$ cat config.mk
export PLATFORM = ihp-sg13g2
export DESIGN_NAME = adv_timer_capture
export DESIGN_NICKNAME = d
export VERILOG_FILES = /design/src/rtl/adv_timer_capture.sv
export SDC_FILE = /design/constraint.sdc
export NUM_CORES = 1
export LEC_CHECK = 0
export ABC_AREA = 0
export BUFFER_PORTS_ARGS = -buffer_cell sg13g2_buf_1
export CAP_MARGIN = 5
export CORE_AREA = 20 20 123 177
export DETAILED_ROUTE_END_ITERATION = 8
export DIE_AREA = 0 0 143 197
export MAX_ROUTING_LAYER = Metal4
export PLACE_DENSITY = 0.74
export SLEW_MARGIN = 20
export SYNTH_ARGS = -nofsm -noshare
export SYNTH_HDL_FRONTEND = slang
export SYNTH_SLANG_ARGS = --single-unit
export TNS_END_PERCENT = 100
$ cat constraint.sdc
create_clock -name clk_i -period 1.35 [get_ports clk_i]
set_input_delay 0 -clock clk_i [delete_from_list [all_inputs] [get_ports clk_i]]
set_output_delay 0 -clock clk_i [all_outputs]
set_load 0.01 [all_outputs]
$ cat src/rtl/adv_timer_capture.sv
// PWM input capture: measures period and active time of an asynchronous input,
// in prescaled ticks, and presents results through a valid/ready handshake.
module adv_timer_capture #(
   parameter int CNT_W       = 16,
   parameter int SYNC_STAGES = 2
) (
   input  logic             clk_i,
   input  logic             rst_i,
   input  logic             cfg_en_i,
   input  logic             cfg_pol_i,
   input  logic [7:0]       cfg_presc_i,
   input  logic             signal_i,
   input  logic             meas_ready_i,
   output logic             meas_valid_o,
   output logic [CNT_W-1:0] meas_period_o,
   output logic [CNT_W-1:0] meas_high_o,
   output logic             ovf_o,
   input  logic             ovf_clr_i,
   output logic             drop_o,
   output logic             busy_o
);

   typedef enum logic [1:0] {IDLE, ARM, HIGH, LOW} state_t;
   state_t state_q, state_d;

   logic [SYNC_STAGES-1:0] sync_q;
   logic                   act_q, act_prev_q;
   logic                   pol_q, seen_low_q;
   logic [7:0]             presc_q, pcnt_q;
   logic [CNT_W-1:0]       cnt_q, cnt_now, high_q;
   logic [CNT_W-1:0]       period_res_q, high_res_q;
   logic                   valid_q, drop_q, ovf_q;
   logic                   pol_eff, rise, fall, tick, at_max, measuring;
   logic                   arm_load, clr_cnt, cap_high, publish, ovf_set;

   // While idle the edge register follows the live polarity, so the first ARM
   // cycle already reflects the polarity frozen on arming.
   assign pol_eff   = (state_q == IDLE) ? cfg_pol_i : pol_q;
   assign rise      = act_q & ~act_prev_q;
   assign fall      = ~act_q & act_prev_q;
   assign measuring = (state_q == HIGH) || (state_q == LOW);
   assign tick      = (pcnt_q == presc_q);
   assign at_max    = &cnt_q;
   assign cnt_now   = tick ? cnt_q + CNT_W'(1) : cnt_q;

   always_ff @(posedge clk_i) begin
      if (rst_i) begin
         sync_q     <= '0;
         act_q      <= 1'b0;
         act_prev_q <= 1'b0;
      end else begin
         sync_q     <= {sync_q[SYNC_STAGES-2:0], signal_i};
         act_q      <= sync_q[SYNC_STAGES-1] ^ pol_eff;
         act_prev_q <= act_q;
      end
   end

   always_ff @(posedge clk_i) begin
      if (rst_i) state_q <= IDLE;
      else       state_q <= state_d;
   end

   always_comb begin
      state_d  = state_q;
      arm_load = 1'b0;
      clr_cnt  = 1'b0;
      cap_high = 1'b0;
      publish  = 1'b0;
      ovf_set  = 1'b0;
      if (!cfg_en_i) begin
         state_d = IDLE;
      end else begin
         case (state_q)
            IDLE: begin
               state_d  = ARM;
               arm_load = 1'b1;
            end
            ARM: begin
               if (rise && seen_low_q) begin
                  state_d = HIGH;
                  clr_cnt = 1'b1;
               end
            end
            HIGH: begin
               if (tick && at_max) begin
                  ovf_set = 1'b1;
                  state_d = ARM;
               end else if (fall) begin
                  cap_high = 1'b1;
                  state_d  = LOW;
               end
            end
            LOW: begin
               if (tick && at_max) begin
                  ovf_set = 1'b1;
                  state_d = ARM;
               end else if (rise) begin
                  publish = 1'b1;
                  clr_cnt = 1'b1;
                  state_d = HIGH;
               end
            end
            default: state_d = IDLE;
         endcase
      end
   end

   // Inactive level must be observed during an earlier ARM cycle before a rise counts.
   always_ff @(posedge clk_i) begin
      if (rst_i) seen_low_q <= 1'b0;
      else       seen_low_q <= (state_q == ARM) && (state_d == ARM) && (seen_low_q || !act_q);
   end

   always_ff @(posedge clk_i) begin
      if (rst_i) begin
         pol_q   <= 1'b0;
         presc_q <= '0;
      end else if (arm_load) begin
         pol_q   <= cfg_pol_i;
         presc_q <= cfg_presc_i;
      end
   end

   always_ff @(posedge clk_i) begin
      if (rst_i || clr_cnt || !measuring) begin
         cnt_q  <= '0;
         pcnt_q <= '0;
      end else if (tick) begin
         cnt_q  <= cnt_now;
         pcnt_q <= '0;
      end else begin
         pcnt_q <= pcnt_q + 8'd1;
      end
   end

   always_ff @(posedge clk_i) begin
      if (rst_i)         high_q <= '0;
      else if (cap_high) high_q <= cnt_now;
   end

   always_ff @(posedge clk_i) begin
      if (rst_i) begin
         valid_q      <= 1'b0;
         drop_q       <= 1'b0;
         period_res_q <= '0;
         high_res_q   <= '0;
      end else begin
         drop_q <= 1'b0;
         if (publish) begin
            if (valid_q && !meas_ready_i) begin
               drop_q <= 1'b1;
            end else begin
               valid_q      <= 1'b1;
               period_res_q <= cnt_now;
               high_res_q   <= high_q;
            end
         end else if (valid_q && meas_ready_i) begin
            valid_q <= 1'b0;
         end
      end
   end

   always_ff @(posedge clk_i) begin
      if (rst_i)          ovf_q <= 1'b0;
      else if (ovf_set)   ovf_q <= 1'b1;
      else if (ovf_clr_i) ovf_q <= 1'b0;
   end

   assign meas_valid_o  = valid_q;
   assign meas_period_o = period_res_q;
   assign meas_high_o   = high_res_q;
   assign ovf_o         = ovf_q;
   assign drop_o        = drop_q;
   assign busy_o        = (state_q != IDLE);

endmodule

== Word level (Yosys, flattened, before mapping) ==
Cells that the tools add are included.
Word-level totals
  input bits: 15
  output and inout port bits: 36
  logic and storage cells: 84
  flip-flop bits (word level): 91
Cells by class
  add/subtract/negate cells: 2
  bitwise operators: 7
  equal/unequal tests: 6
  mux-type cells: 31
  reductions and logical operators: 23
Operator list (number)
  two-way mux 1 bit: 22
  adder 16 x 1 -> 16 bit (second input constant): 1
  two-way mux 16 bit: 1
  AND reduction 16 bit: 1
  two-way mux 2 bit: 6
  adder 8 x 1 -> 8 bit (second input constant): 1
  equality test 8 bit: 1
  one-hot mux 2 bit (4 select lines): 1
  logical AND 1 bit: 6
  nonzero test 2 bit: 3
  OR reduction 2 bit: 3
  equality test 2 x 1 -> 1 bit (second input constant): 2
  equality test 2 bit (second input constant): 2
  logical OR 1 bit: 4
  inverter 1 bit: 4
  AND reduction 2 bit: 2
  logical NOT 1 bit: 3
  bitwise AND 1 bit: 2
  logical NOT 2 bit: 1
  inequality test 2 bit (second input constant): 1
  one-hot mux 1 bit (2 select lines): 1
  XOR 1 bit: 1

== Logic depth before layout (Yosys ltp) ==
Gate-level depths: netlist of the first run.
  depth after elaboration: 9
  depth in mapped cells: 9
  gate-level depth less buffers: 6

== Least setup slack after synthesis of the first run ==
OpenSTA, ideal clock, no wires.
  path kind: flip-flop to flip-flop
  start: reg cnt_q[1]
  end: reg high_q[12]
  cell stages (with the launch flop): 9
  slack: -0.138 ns
  buffers on the path: 2
  required time: 1.222 ns
  clock period less this slack: 1.488 ns
  setup time: 0.128 ns
  data arrival time: 1.360 ns
  path through: dfrbpq_1 and4_1 nand4_1 nor4_2 or4_1 buf_8 buf_8 nor2_2 nor3_2
On the way
  word-level cells in the longest chain between the ends: 5
  elaborated cells between the ends (all ways): 7
  those cells by class: 1 x add/sub; 4 x mux; 2 x reduce/logical
RTL lines
  start, declared: RTL line 30  | logic [CNT_W-1:0] cnt_q, cnt_now, high_q;
  start signal, assigned: RTL line 129  | cnt_q <= cnt_now;
  parallel branches: the longest is 5 deep, another holds adder 16 x 1 -> 16 bit
  end signal, assigned: RTL line 138  | else if (cap_high) high_q <= cnt_now;
  end, declared: RTL line 30
Parallel ways; which one is timed is not known.
A chain may end at the register's enable or synchronous reset.

== Final worst setup path of the first run ==
  start: reg cnt_q[1]
  end: reg high_q[14]
The elaborated chain is that of the path after synthesis.

==> qor.csv, run 1 <==
metric,value,unit
status,"complete, but fails checks",
failing checks,"max-fanout violations, negative setup slack",
ratio of cells with drive above 1 in the final layout,29.2,%
synthesized instance count,433,
Worst R2R Setup Slack,-0.08,ns
Worst R2R End,high_q[14]$_SDFFE_PP0P_,
DR WL Metal4,753,um
starting density of the core,49.8,%
# IOs,51,
register bit count reported by yosys,91,
Total Wirelength,15800,um
die area,28200,um2
post-route ant nets,0,
Setup CP Type,flop to flop,
Worst setup EP type,flop,
Tap Count,0,
"slowest stage delay, CP",0.23,ns
die height,197,um
Initial DRT Pass Iterations,4,
row cnt,40,
largest delay contributor family on the critical path,simple AND/OR/NAND/NOR gates,
Finished Layout Cells,698,
internal power,5.56,mW
CTS H-tree depth,4,
Metal2 Routed Length,9640,um
initial drt markers,245,
core box area,15500,um2
Cell Pwr Density,580,nW/um2
total gr overflow,0,
# diodes,0,
global-route wire length before repair,24000,um
Yosys top cell area share,57.6,%
worst reg2reg path depth,7,
GP Congestion,0.653,
WL per Instance,22.7,um
period utilization,106,%
DRC viols,0,
Area Growth Syn to Fin,45.5,%
Setup crit start kind,flop,
clock sink count,91,
Final nets,710,
Port Buffers,50,
Setup WS post-layout,-0.0816,ns
Synth top cells by count,"dfrbpq_1 (91), nor2_1 (72), nand2_1 (62)",
DR vias,3653,
clock share of power,39.9,%
hpwl dp,11000,um
hold-critical path depth,3,
CTS root buf,buf_8,
number of global-route vias before repair,3693,
Reg area,4470,um2
worst hold slack,0.0220,ns
Critical path buffers and inverters,1,
sequential share of power,56.4,%
crit path time final,1.43,ns
max-cap violation count,0,
worst r2r src,cnt_q[1]$_SDFFE_PP0P_,
Max-slew headroom,88.7,%
Pins Over Slew Limit,0,
final instance area,11300,um2
leading area contributor after synthesis,dfrbpq_1,
most frequent cell after synthesis,dfrbpq_1,
CP max FO,4,
Mapped Area,7740,um2
Clock Latency Late Sink,0.30,ns
die span in x,143,um
Logic pwr share,3.7,%
post-placement cell count,635,
Post-Place Worst Slack,-0.156,ns
Finish-stage setup viols,65,
fillers,641,
Metal3 WL,5430,um
switching share of power,15.0,%
final hold violations,0,
sequential area share after synthesis,57.6,%
library cells used by synthesis,29,
Lkg Pwr,354,nW
Max rail drop VDD,12100,uV
Critical Path AT,1.60,ns
synthesis warning total,1,
syn_area_per_cell,17.9,um2
clock slew at reported path FFs,0.03,ns
net switching power,978,uW
RSZ-0062 raised after global routing,yes,
Total GRT Usage,10.6,%
CTS max path bufs,2,
slew at the pin closest to its max-slew limit,0.283,ns
top post-synthesis cells by area,"dfrbpq_1 (58%), nor2_1 (6.8%), nand2_1 (5.8%)",
antenna violations before repair,0,
Tightest Hold Check Type,input port to flop,
Critical Path RT,1.52,ns
"critical path, cell by cell",and4_1 > nand4_1 > buf_1 > nor4_2 > xor2_1 > nor2_2 > nor3_2,
Synth Flop Type,dfrbpq_1,
"Max stage delay cell, worst path",xor2_1,
pin count of the biggest net entering global routing,17,
CTS tree,done,
footprint of the multi-input gates,3550,um2
Layout Skew,0.00485,ns
Vias per Instance,5.23,
hold path startpoint,rst_i,
pins over their fanout limit,1,
CTS buffer count,17,
Max Clk Rate,699,MHz
WHS Endpoint,state_q[1]$_SDFF_PP0_,
Post-DP Area,9260,um2
## how the worst max path moves through the flow
stage                            start  depth (start not counted)  slack [ns]                        endpoint
2_1_floorplan    cnt_q[0]$_SDFFE_PP0P_                          8       -0.05  meas_period_o[15]$_SDFFE_PP0P_
3_3_place_gp   presc_q[1]$_SDFFE_PP0P_                          8       -0.12   meas_period_o[9]$_SDFFE_PP0P_
3_5_place_dp   presc_q[5]$_SDFFE_PP0P_                          8       -0.16   meas_period_o[9]$_SDFFE_PP0P_
4_1_cts          cnt_q[1]$_SDFFE_PP0P_                          7       -0.07   meas_period_o[2]$_SDFFE_PP0P_
5_1_grt           pcnt_q[6]$_SDFF_PP0_                          9       -0.17         high_q[15]$_SDFFE_PP0P_
6_report         cnt_q[1]$_SDFFE_PP0P_                          7       -0.08         high_q[14]$_SDFFE_PP0P_
## state kept, by name, summed over array words and instances (netlist names)
name           count
drop_o             1
cnt_q             16
state_q            2
sync_q             2
ovf_o              1
act_prev_q         1
meas_period_o     16
seen_low_q         1
pol_q              1
act_q              1
meas_high_o       16
high_q            16
presc_q            8
pcnt_q             8
meas_valid_o       1
## layout by cell type, fill, tap and decap left out, types with 14 or more instances in the layout
cell,instances
dfrbpq_1,82
buf_2,19
buf_8,14
buf_16,18
nor2_2,54
a21oi_1,14
a21oi_2,15
tiehi,91
xnor2_1,15
buf_1,125
nand2_1,44
nor2_1,27
xor2_1,17
nor2b_1,16
nand2_2,18
nor3_2,33
## worst min-delay path, delay by kind of cell
kind | cells | cell delay [ns]
buf+inv | 1 | 0.12
simple gates | 2 | 0.16
## power groups by stage
| stage | sequential, mW | combinational, mW | clock (mW) |
|---|---|---|---|
| 3_3_place_gp | 3.72 | 0.166 | 0 |
| 5_1_grt | 3.69 | 0.263 | 2.74 |
| 4_1_cts | 3.69 | 0.218 | 2.63 |
| 3_5_place_dp | 3.72 | 0.170 | 0 |
| 6_report | 3.69 | 0.239 | 2.61 |
| 2_1_floorplan | 3.72 | 0.114 | 0 |
## logic make-up (layout without fill, tap and decap cells)
kind of cell	count (synthesis)	count (layout)	synth area share, %
simple gates	248	248	28.3
flops	91	91	57.6
xor+xnor	32	32	6.00
compound gates	30	30	3.59
buf+inv	30	205	4.17
other cells	1	91	0.0938
mux	1	1	0.234
## area by class of cell
cell class | count | area share, %
flip-flops and latches | 91 | 39.7
clock inverters | 5 | 0.242
tie cells | 91 | 5.86
clock buffers | 17 | 6.65
repair buffers | 178 | 15.8
multi-input cells | 311 | 31.5
inverters | 5 | 0.242
## timing repair
action                                 CTS  global route
hold buffers                            13             0
endpoints found under the hold margin   16             0
pin swaps                               63            30
resized for setup                       79            66
setup buffers                           17            12
setup endpoints to repair               64            76
## per-stage QoR
step	setup TNS, ns	total power [mW]	utilization (%)
after floorplan	-1.72	3.83	-
final	-2.31	6.54	72.5
after detailed placement	-5.03	3.89	59.6
after global routing	-8.96	6.69	72.5
after global placement	-2.99	3.89	59.6
after CTS	-3.06	6.53	69.6
## routing by layer
| metal | GRT usage, % | up-vias | part of all wire [%] |
|---|---|---|---|
| Metal2 | 22.0 | 1609 | 61 |
| Metal5 | - | - | 0 |
| Metal3 | 9.60 | 103 | 34 |
| Metal4 | 0.468 | 0 | 4.8 |
| Metal1 | - | 1941 | - |
Note: power is estimated with default switching activity, not from simulation.
==> run 2, diff against run 1 <==
--- a/config.mk
+++ b/config.mk
@@ -14,5 +14,4 @@
 export MAX_ROUTING_LAYER = Metal4
 export PLACE_DENSITY = 0.74
-export SLEW_MARGIN = 20
 export SYNTH_ARGS = -nofsm -noshare
 export SYNTH_HDL_FRONTEND = slang
==> constraint.sdc (replaced) <==
create_clock -name clk_i -period 1.35 [get_ports clk_i]
set_input_delay 0.2025 -clock clk_i [delete_from_list [all_inputs] [get_ports clk_i]]
set_output_delay 0.2025 -clock clk_i [all_outputs]
set_load 0.01 [all_outputs]
==> qor.csv, run 2 (synthesis gave the netlist of run 1 again) <==
metric,value,unit
Post-Place Worst Slack,-0.137,ns
antenna violations before repair,0,
starting density of the core,49.8,%
row cnt,40,
Lkg Pwr,349,nW
Worst setup EP type,flop,
Finish-stage setup viols,68,
slew at the pin closest to its max-slew limit,0.258,ns
Max Clk Rate,639,MHz
Setup CP Type,flop to flop,
Max-slew headroom,89.7,%
"most common cell after layout, fill and taps aside",buf_1,
Post-DP Area,9320,um2
max-cap violation count,0,
initial drt markers,204,
Area Growth Syn to Fin,47.2,%
Port Buffers,50,
post-route ant nets,0,
CTS max path bufs,2,
hpwl dp,11000,um
die span in x,143,um
Metal3 WL,5650,um
RSZ-0062 raised after global routing,yes,
period utilization,116,%
cts-stage hold buffer count,0,
Clock Latency Late Sink,0.30,ns
CTS buffer count,17,
GP Congestion,0.654,
Critical Path AT,1.71,ns
clock sink count,91,
Tap Count,0,
worst r2r src,presc_q[1]$_SDFFE_PP0P_,
DR vias,3762,
CTS H-tree depth,4,
most frequent cells in the layout,"buf_1 (147), tiehi (91), dfrbpq_1 (79)",
setup TNS,-9.63,ns
clock slew at reported path FFs,0.03,ns
CTS tree,done,
Final nets,717,
die area,28200,um2
Cell Pwr Density,587,nW/um2
Worst R2R Setup Slack,-0.21,ns
global-route wire length before repair,23700,um
failing checks,"max-fanout violations, negative setup slack",
Tot Pwr,6.69,mW
fillers,645,
crit path time final,1.56,ns
Worst R2R End,meas_period_o[15]$_SDFFE_PP0P_,
Metal2 Routed Length,9500,um
number of global-route vias before repair,3669,
Max rail drop VDD,5630,uV
Critical Path RT,1.50,ns
CTS root buf,buf_8,
Finished Layout Cells,715,
Total GRT Usage,10.4,%
WL per Instance,22.7,um
Layout Skew,0.00762,ns
DRC viols,0,
status,"complete, but fails checks",
Final Util,73.4,%
post-placement cell count,642,
Pins Over Slew Limit,0,
# IOs,51,
Setup WS post-layout,-0.214,ns
worst reg2reg path depth,10,
CP max FO,4,
Initial DRT Pass Iterations,4,
pin count of the biggest net entering global routing,17,
ratio of cells with drive above 1 in the final layout,26.9,%
Total Wirelength,16200,um
final hold violations,0,
DR WL Metal4,1090,um
worst hold slack,0.0529,ns
Vias per Instance,5.26,
core box area,15500,um2
worst setup path endpoint,meas_period_o[15]$_SDFFE_PP0P_,
final instance area,11400,um2
pins over their fanout limit,1,
highest metal used,Metal4,
Tightest Hold Check Type,input port to flop,
total gr overflow,0,
Setup crit start kind,flop,
crit path from,presc_q[1]$_SDFFE_PP0P_,
die height,197,um
# diodes,0,
==> run 2: critical path, stage by stage (launching register included) <==
cell      delay, ns
dfrbpq_1       0.19
xnor2_1        0.15
nand4_1        0.18
buf_1          0.13
nor4_2         0.15
buf_2          0.15
or2_2          0.13
buf_8          0.09
buf_8          0.07
nor2_1         0.05
nor3_2         0.13
==> run 2: what timing repair did <==
item                       CTS  global route
resized for setup           68            80
pin swaps                   56            42
setup endpoints to repair   62            74
setup buffers               18            24
==> run 2: report_power, final <==
group	switching [mW]	internal, mW
sequential	0.00897	3.68
clock	0.849	1.87
combinational	0.160	0.129
==> run 2: area by class of cell <==
cell class              count  area [um2]  share of cell area [%]
clock buffers              27         822                    7.21
clock inverters             5        27.2                   0.239
inverters                   5        27.2                   0.239
multi-input cells         311        3440                    30.2
flip-flops and latches     91        4480                    39.3
tie cells                  91         660                    5.80
repair buffers            185        1940                    17.0
==> run 2: how the worst min path moves through the flow <==
stage | start | end | slack, ns | depth (start not counted)
3_3_place_gp | sync_q[0]$_SDFF_PP0_ | sync_q[1]$_SDFF_PP0_ | 0.25 | 1
6_report | signal_i | sync_q[0]$_SDFF_PP0_ | 0.05 | 2
4_1_cts | signal_i | sync_q[0]$_SDFF_PP0_ | 0.04 | 2
2_1_floorplan | sync_q[0]$_SDFF_PP0_ | sync_q[1]$_SDFF_PP0_ | 0.25 | 1
3_5_place_dp | sync_q[0]$_SDFF_PP0_ | sync_q[1]$_SDFF_PP0_ | 0.27 | 1
5_1_grt | signal_i | sync_q[0]$_SDFF_PP0_ | 0.05 | 2
==> run 2: routing by layer <==
layer	vias up	global-route usage, %
Metal3	125	9.86
Metal2	1667	21.3
Metal5	-	-
Metal4	0	0.258
Metal1	1970	-
